[config.mk]
export PLATFORM = ihp-sg13g2
export DESIGN_NAME = lsu_ctrl
export DESIGN_NICKNAME = d
export VERILOG_FILES = /design/src/rtl/lsu_ctrl.sv
export SDC_FILE = /design/constraint.sdc
export NUM_CORES = 1
export LEC_CHECK = 0
export BUFFER_PORTS_ARGS = -buffer_cell sg13g2_buf_2
export CORE_MARGIN = 30
export CORE_UTILIZATION = 40
export CTS_BUF_LIST = sg13g2_buf_4 sg13g2_buf_8
export CTS_CLUSTER_DIAMETER = 50
export DETAILED_ROUTE_END_ITERATION = 10
export PLACE_DENSITY = 0.74
export SYNTH_ARGS = -nofsm -noshare
export SYNTH_HDL_FRONTEND = slang
export SYNTH_SLANG_ARGS = --single-unit
[constraint.sdc]
create_clock -name i_clk -period 1.5 [get_ports i_clk]
set_input_delay 0.3 -clock i_clk [delete_from_list [all_inputs] [get_ports i_clk]]
set_output_delay 0.3 -clock i_clk [all_outputs]
set_load 0.005 [all_outputs]
[src/rtl/lsu_ctrl.sv]
// Load/store sequencer between the RV32I MEM stage and a ready/ack data-memory port.
// Optional feature macro: LSU_MISALIGN_TRAP_EN (trap misaligned half/word accesses without touching the bus).
module lsu_ctrl #(
    parameter int ADDR_W      = 32,
    parameter int TIMEOUT_CYC = 64
) (
    input  logic              i_clk,
    input  logic              i_rst_n,
    input  logic              i_memread,
    input  logic              i_memwrite,
    input  logic [2:0]        i_f3,
    input  logic [ADDR_W-1:0] i_addr,
    input  logic [31:0]       i_wdata,
    output logic              o_stall,
    output logic              o_rvalid,
    output logic [31:0]       o_rdata,
    output logic              o_err,
    output logic              o_misalign,
    output logic              o_req,
    output logic              o_we,
    output logic [ADDR_W-1:0] o_addr,
    output logic [3:0]        o_be,
    output logic [31:0]       o_wdata,
    input  logic              i_ack,
    input  logic              i_berr,
    input  logic [31:0]       i_rdata
);

    localparam int CNT_W = $clog2(TIMEOUT_CYC + 1);
    localparam logic [CNT_W-1:0] CNT_LAST = CNT_W'(TIMEOUT_CYC - 1);

    localparam logic [1:0] SZ_BYTE = 2'd0;
    localparam logic [1:0] SZ_HALF = 2'd1;
    localparam logic [1:0] SZ_WORD = 2'd2;

    typedef enum logic [1:0] {IDLE, BUSY, DONE} state_t;

    state_t            state_q, state_d;
    logic [CNT_W-1:0]  cnt_q;
    logic [2:0]        f3_p0;
    logic [ADDR_W-1:0] addr_p0;
    logic [31:0]       wdata_p0;
    logic              we_p0;
    logic [31:0]       rdata_p1;
    logic              rvalid_p1, err_p1, mis_p1;
    logic              access, trap_now, take_trap, done_ok, done_err, busy;
    logic [1:0]        size_p0;

    // Unused funct3 encodings fall through to word.
    function automatic logic [1:0] size_of(input logic [2:0] f3);
        case (f3)
            3'b000, 3'b100: size_of = SZ_BYTE;
            3'b001, 3'b101: size_of = SZ_HALF;
            default:        size_of = SZ_WORD;
        endcase
    endfunction

    function automatic logic misaligned(input logic [1:0] size, input logic [1:0] lo);
        case (size)
            SZ_HALF: misaligned = lo[0];
            SZ_WORD: misaligned = |lo;
            default: misaligned = 1'b0;
        endcase
    endfunction

    function automatic logic [3:0] byte_en(input logic [1:0] size, input logic [1:0] lo);
        case (size)
            SZ_BYTE: byte_en = 4'b0001 << lo;
            SZ_HALF: byte_en = lo[1] ? 4'b1100 : 4'b0011;
            default: byte_en = 4'b1111;
        endcase
    endfunction

    function automatic logic [31:0] lane_wdata(input logic [1:0] size, input logic [31:0] wd);
        case (size)
            SZ_BYTE: lane_wdata = {4{wd[7:0]}};
            SZ_HALF: lane_wdata = {2{wd[15:0]}};
            default: lane_wdata = wd;
        endcase
    endfunction

    // Lane select uses the aligned-down offset so untrapped misaligned halves read their own half.
    function automatic logic [31:0] load_extract(input logic [2:0] f3, input logic [1:0] lo,
                                                 input logic [31:0] word);
        logic [31:0] sh;
        logic        sgn;
        sgn = ~f3[2];
        case (size_of(f3))
            SZ_BYTE: begin
                sh = word >> {lo, 3'b000};
                load_extract = {{24{sgn & sh[7]}}, sh[7:0]};
            end
            SZ_HALF: begin
                sh = word >> {lo[1], 4'b0000};
                load_extract = {{16{sgn & sh[15]}}, sh[15:0]};
            end
            default: load_extract = word;
        endcase
    endfunction

    assign access  = i_memread | i_memwrite;
    assign busy    = (state_q == BUSY);
    assign size_p0 = size_of(f3_p0);

`ifdef LSU_MISALIGN_TRAP_EN
    assign trap_now = misaligned(size_of(i_f3), i_addr[1:0]);
`else
    assign trap_now = 1'b0;
`endif

    always_comb begin
        state_d   = state_q;
        take_trap = 1'b0;
        done_ok   = 1'b0;
        done_err  = 1'b0;
        case (state_q)
            IDLE: begin
                if (access) begin
                    if (trap_now) begin
                        state_d   = DONE;
                        take_trap = 1'b1;
                    end else begin
                        state_d = BUSY;
                    end
                end
            end
            BUSY: begin
                if (i_ack) begin
                    state_d  = DONE;
                    done_err = i_berr;
                    done_ok  = ~i_berr;
                end else if (cnt_q == CNT_LAST) begin
                    state_d  = DONE;
                    done_err = 1'b1;
                end
            end
            default: state_d = IDLE;
        endcase
    end

    // Stage p0: request capture in IDLE; data only, no reset needed.
    always_ff @(posedge i_clk) begin
        if (state_q == IDLE && access) begin
            f3_p0    <= i_f3;
            addr_p0  <= i_addr;
            wdata_p0 <= i_wdata;
            we_p0    <= i_memwrite;
        end
    end

    // Stage p1: completion status and extracted load data, visible during DONE.
    always_ff @(posedge i_clk or negedge i_rst_n) begin
        if (!i_rst_n) begin
            state_q   <= IDLE;
            cnt_q     <= '0;
            rvalid_p1 <= 1'b0;
            err_p1    <= 1'b0;
            mis_p1    <= 1'b0;
            rdata_p1  <= '0;
        end else begin
            state_q   <= state_d;
            cnt_q     <= busy ? cnt_q + 1'b1 : '0;
            rvalid_p1 <= done_ok & ~we_p0;
            err_p1    <= done_err;
            mis_p1    <= take_trap;
            if (done_err || take_trap) begin
                rdata_p1 <= '0;
            end else if (done_ok && !we_p0) begin
                rdata_p1 <= load_extract(f3_p0, addr_p0[1:0], i_rdata);
            end
        end
    end

    // Reset gating keeps the pipeline from stalling while the LSU is held in reset.
    assign o_stall    = i_rst_n & (((state_q == IDLE) & access) | busy);
    assign o_rvalid   = rvalid_p1;
    assign o_err      = err_p1;
    assign o_misalign = mis_p1;
    assign o_rdata    = rdata_p1;
    assign o_req      = busy;
    assign o_we       = busy & we_p0;
    assign o_addr     = busy ? {addr_p0[ADDR_W-1:2], 2'b00} : '0;
    assign o_be       = busy ? byte_en(size_p0, addr_p0[1:0]) : 4'b0000;
    assign o_wdata    = (busy && we_p0) ? lane_wdata(size_p0, wdata_p0) : '0;

endmodule

* Word level (Yosys, flattened, before mapping) *
Cells that the tools add are included.

operators by class
  bitwise logic cells = 11
  shift operators = 3
  mux-type cells = 22
  reduce and logical (&&, ||, !) cells = 12
  add/sub/neg operators = 1
  equal/unequal tests = 9

operator list
  cell                                                   number
  two-way mux 32 bit                                     4
  case mux 32 bit (2 select lines)                       2
  >> shifter 32 x 5 -> 16 bit                            1
  >> shifter 32 x 5 -> 8 bit                             1
  two-way mux 2 bit                                      5
  two-way mux 4 bit                                      2
  case mux 2 bit (2 select lines)                        2
  case mux 4 bit (2 select lines)                        1
  adder 7 x 1 -> 7 bit, second input constant            1
  == test 7 x 6 -> 1 bit, second input constant          1
  two-way mux 7 bit                                      1
  AND 1 bit                                              6
  == test 2 x 1 -> 1 bit, second input constant          3
  == test 3 bit, second input constant                   2
  zero test 2 bit                                        3
  two-way mux 1 bit                                      5
  OR reduction 2 bit                                     2
  << shifter 1 x 2 -> 4 bit, first input constant        1
  == test 3 x 1 -> 1 bit, second input constant          1
  logical AND 1 bit                                      3
  zero test 3 bit                                        1
  inequality test 3 x 2 -> 1 bit, second input constant  1
  NOT 1 bit                                              3
  inequality test 2 bit, second input constant           1
  4 further kinds                                        5

word-level totals
  register bits after elaboration = 111
  output and inout port bits = 106
  input bits = 105
  logic and storage cells = 67

* Logic depth before layout (Yosys ltp) *
  depth after elaboration = 10
  mapped depth = 9
  mapped depth without buffers = 6

* Worst setup path before layout *
No wires, ideal clock.

  path kind = reg-to-reg
  start point = register cnt_q[0]
  end point = register rdata_p1[15], in the netlist o_rdata[15]
  arrival time = 0.946 ns
  buffers on the path = 2
  cell stages (with the launch flop) = 7
  clock period less this slack = 1.085 ns
  library setup time = 0.139 ns
  data required time = 1.361 ns
  path slack = 0.415 ns
  cell sequence = dfrbpq_1 buf_8 nand4_1 or4_1 a21oi_2 buf_8 a221oi_1

between the ends
  cells in the longest elaborated chain, start to end = 5
  elaborated cells on any way between the ends = 6
  classes of those cells = eq/ne (1); mux (4); reduce/logical (1)

RTL lines
  element                                                          RTL line  source
  start: declaration                                               39        logic [CNT_W-1:0] cnt_q;
  start signal: assignment                                         162       cnt_q <= busy ? cnt_q + 1'b1 : '0;
  == test 7 x 6 -> 1 bit (*)                                       132       end else if (cnt_q == CNT_LAST) begin
  two-way mux 1 bit (*)                                            132
  two-way mux 1 bit (*)                                            128       if (i_ack) begin
  two-way mux 1 bit (*)                                            116       case (state_q)
  two-way mux 32 bit / nonzero test 2 bit (equally long branches)  n/a
  end signal: assignment                                           169       rdata_p1 <= load_extract(f3_p0, addr_p0[1:0], i_rdata);
  end: declaration                                                 44        logic [31:0] rdata_p1;

Mark *: on every way between the ends. The rest lies on a longest branch, timed or not.
A chain may end at the register's enable or synchronous reset.

* Worst setup path after layout *
  start point = register f3_p0[0]
  end point = output o_wdata[11]

between the ends
  cells in the longest elaborated chain, start to end = 6
  elaborated cells on any way between the ends = 11
  classes of those cells = eq/ne (4); mux (3); reduce/logical (4)

RTL lines
  element                                                           RTL line  source
  start: declaration                                                40        logic [2:0] f3_p0;
  start signal: assignment                                          144       f3_p0 <= i_f3;
  == test 3 x 1 -> 1 bit, or another cell as far along              51        case (f3)
  OR reduction 2 bit                                                51
  case mux 2 bit (2 select lines) (*)                               51
  == test 2 x 1 -> 1 bit / zero test 2 bit (equally long branches)  75        case (size)
  case mux 32 bit (2 select lines) (*)                              75
  two-way mux 32 bit (*)                                            184       assign o_wdata = (busy && we_p0) ? lane_wdata(size_p0, wdata_p0) : '0;
  end: declaration                                                  23        output logic [31:0] o_wdata,

Marks and branches as above.

==> reports/qor.yml <==
outcome:
  status: "complete, but fails checks"
  violations: "fanout limit"
detailed_routing:
  vias_per_cell: 5.52
  ant_nets: 0
  first_pass_iters: 4
  routedWlPerCell_microns: 30.6
  drc: 0
  wl_mm: 26.2
  dr.first_iter.drc_count: 239
  vias: 4730
sta:
  grt_setup_unrepaired: "false"
  fin_setup_tns_ps: 0
  fmax_mhz: 713
  worst_pin_slew_ps: 317
  fin_skew_ps: 5.17
  layout_min_cycle_time_ps: 1400
  finalHoldViolations: 0
  maxSlewHeadroom: 0.874
  slew_viol_final: 0
  timing.final.crit_share: 0.935
  setup_viol: 0
  drv_fanout: 1
logic_synthesis:
  synth_comb_area_leader: "multiplexers"
  syn_area_sq_mm: 0.0102
  ys_seq_area_frac: 0.533
  yosysWarningCount: 1
  synth_compound_area_frac: 0.111
  synth_simple_gate_area_frac: 0.143
  netlist_top_cells_area: "dfrbpq_1, mux2_1, a221oi_1"
  syn_inst: 543
  ys.flop_type: "dfrbpq_1"
  synth_top_area_frac: 0.533
  synth_area_per_cell_sq_um: 18.8
  synth.area.mux_share: 0.144
  ys_ff_latch: 111
  synth_top_cell_by_area: "dfrbpq_1"
  synthDistinctLibCells: 34
  synthXorXnorAreaFrac: 0.00712
power:
  pwr-share-clk: 0.122
  switchingPower_mw: 3.36
  p_comb_frac: 0.359
  p_seq_frac: 0.518
  ir_worst_vdd_uv: 9900
  switching_share: 0.270
  p_int_mw: 9.08
  cellLeakagePower_nw: 840
  power_density_mw_per_mm2: 949
floorplan:
  tapCellCount: 0
  core_sq_mm: 0.0253
  start_util: 0.403
  die_w_microns: 220
  std_cell_rows: 42
  die_h_microns: 220
  io_pins: 211
  die_area_sq_mm: 0.0483
clocking:
  cts.sinks: 111
  htree_num_levels: 4
  tritoncts: "built"
  clock_path_buffers: 2
  clock_latency_ps: 240
  clk_pin_slew_worst_paths_ps: 40
  ctsHoldBuffers: 0
  cts_made_buffers: 17
  root_buffer: "buf_8"
min_path:
  min_path_type: "in2reg"
finish:
  num-nets-final: 963
  final_core_util: 0.518
  final_common_cell: "buf_2"
  diodes: 0
  fin_cells: 857
  syn2layout_area_growth_pct: 28.4
  layout_common_cells: "buf_2, dfrbpq_1, mux2_1"
  layout-drive-gt1-share: 0.298
setup_path:
  critPathKind: "reg2out"
  critPathMaxFanout: 8
  start_kind: "flip-flop"
  required_ps: 1200
  worstPathArrival_ps: 1100
  end_kind: "output port"
grt:
  overflow: 0
  grt_pass1_wl_mm: 37.7
  grt_max_degree: 17
  grt_usage: 0.0720
  antenna_found_initial: 0
  grt_pass1_vias: 5019
place:
  gp_congestion: 0.607
  hpwl_mm: 21.9
  port-buffer-count: 207
  placed_cells: 838
run:
  drv_cap: 0
## power groups by stage
stage,registers (mW),clock network [mW],logic [mW]
floorplan,6.26,0,2.82
global placement,6.47,0,4.41
detailed placement,6.50,0,4.46
CTS,6.46,1.56,4.50
global route,6.59,1.67,4.95
finish,6.45,1.52,4.47
## kinds of logic (layout without fill, tap and decap cells)
group	Yosys count	in the layout
AO/OA/AOI/OAI	94	94
XOR/XNOR	5	5
buffers and inverters	79	324
flip-flops	111	111
multiplexers	81	81
other	2	71
AND/OR/NAND/NOR	171	171
## state kept, by name (all words and copies together) (netlist names)
register and flops:
cnt_q 7, we_p0 1, o_rdata 32, wdata_p0 32, f3_p0 3, addr_p0 32, state_q 2, o_rvalid 1
o_err 1
## synth_stat cells (2+ instances only)
| cell | n |
|---|---|
| a22oi_1 | 10 |
| a21oi_1 | 28 |
| a21o_1 | 10 |
| dfrbpq_1 | 111 |
| or2_1 | 2 |
| nand3_1 | 2 |
| and2_1 | 49 |
| and3_1 | 7 |
| mux2_1 | 81 |
| nor2b_1 | 11 |
| nand2_1 | 58 |
| a221oi_1 | 40 |
| inv_1 | 32 |
| nor3_2 | 2 |
| buf_1 | 23 |
| xnor2_1 | 2 |
| o21ai_1 | 5 |
| buf_8 | 3 |
| xor2_1 | 3 |
| and4_1 | 3 |
| buf_2 | 17 |
| nand2b_1 | 2 |
| nor2_1 | 29 |
| buf_4 | 2 |
| nor3_1 | 2 |
## stage by stage
step / instance area [sq um] / total power [mW] / hold WS [ps] / setup slack [ps]
final: 13100 / 12.4 / 223 / 97.1
after global routing: 13100 / 13.2 / 196 / 5.00
after CTS: 13100 / 12.5 / 205 / 14.6
after detailed placement: 12700 / 11.0 / 294 / 192
after global placement: 12700 / 10.9 / 292 / 197
after floorplan: 10700 / 9.08 / 284 / 415
## worst paths after layout
| path | to | cells past startpoint | start | slack, ps |
|---|---|---|---|---|
| min reg2reg | o_rdata[26] | 2 | o_rdata[26] | 300 |
| min in group asynchronous | o_rdata[5] | 1 | i_rst_n | 330 |
| max in group asynchronous | o_rdata[14] | 3 | i_rst_n | 810 |
| max reg2reg | wdata_p0[12] | 5 | state_q[0] | 220 |
| min | f3_p0[2] | 3 | i_f3[2] | 220 |
| max | o_wdata[11] | 5 | f3_p0[0] | 100 |
## critical path, cell delays in order, from the launching register on
cell and delay [ps]:
dfrbpq_1 260, buf_2 160, or2_2 160, nand2_1 70, a21oi_1 100, buf_2 110
## layer usage
metal   vias up  track usage  wire length [microns]  part of all wire
Metal4        0     0.000634                    464             0.018
Metal1     2522            -                      -                 -
Metal3       82        0.124                  12400              0.47
Metal5        -            0                      0                 0
Metal2     2126        0.167                  13300              0.51
## layout make-up
type | count | area (sq um)
Clock inverter | 1 | 5.44
Tie cell | 71 | 515
Clock buffer | 17 | 401
Timing Repair Buffer | 272 | 2400
Multi-Input combinational cell | 351 | 4150
Sequential cell | 111 | 5440
Fill cell | 1438 | 12200
Inverter | 34 | 198
## repair_timing
action                                  CTS  global route
setup buffers                             0             1
endpoints found under the setup margin   12            34
resized for setup                         4             9
Power figures use the tool's default switching activity.
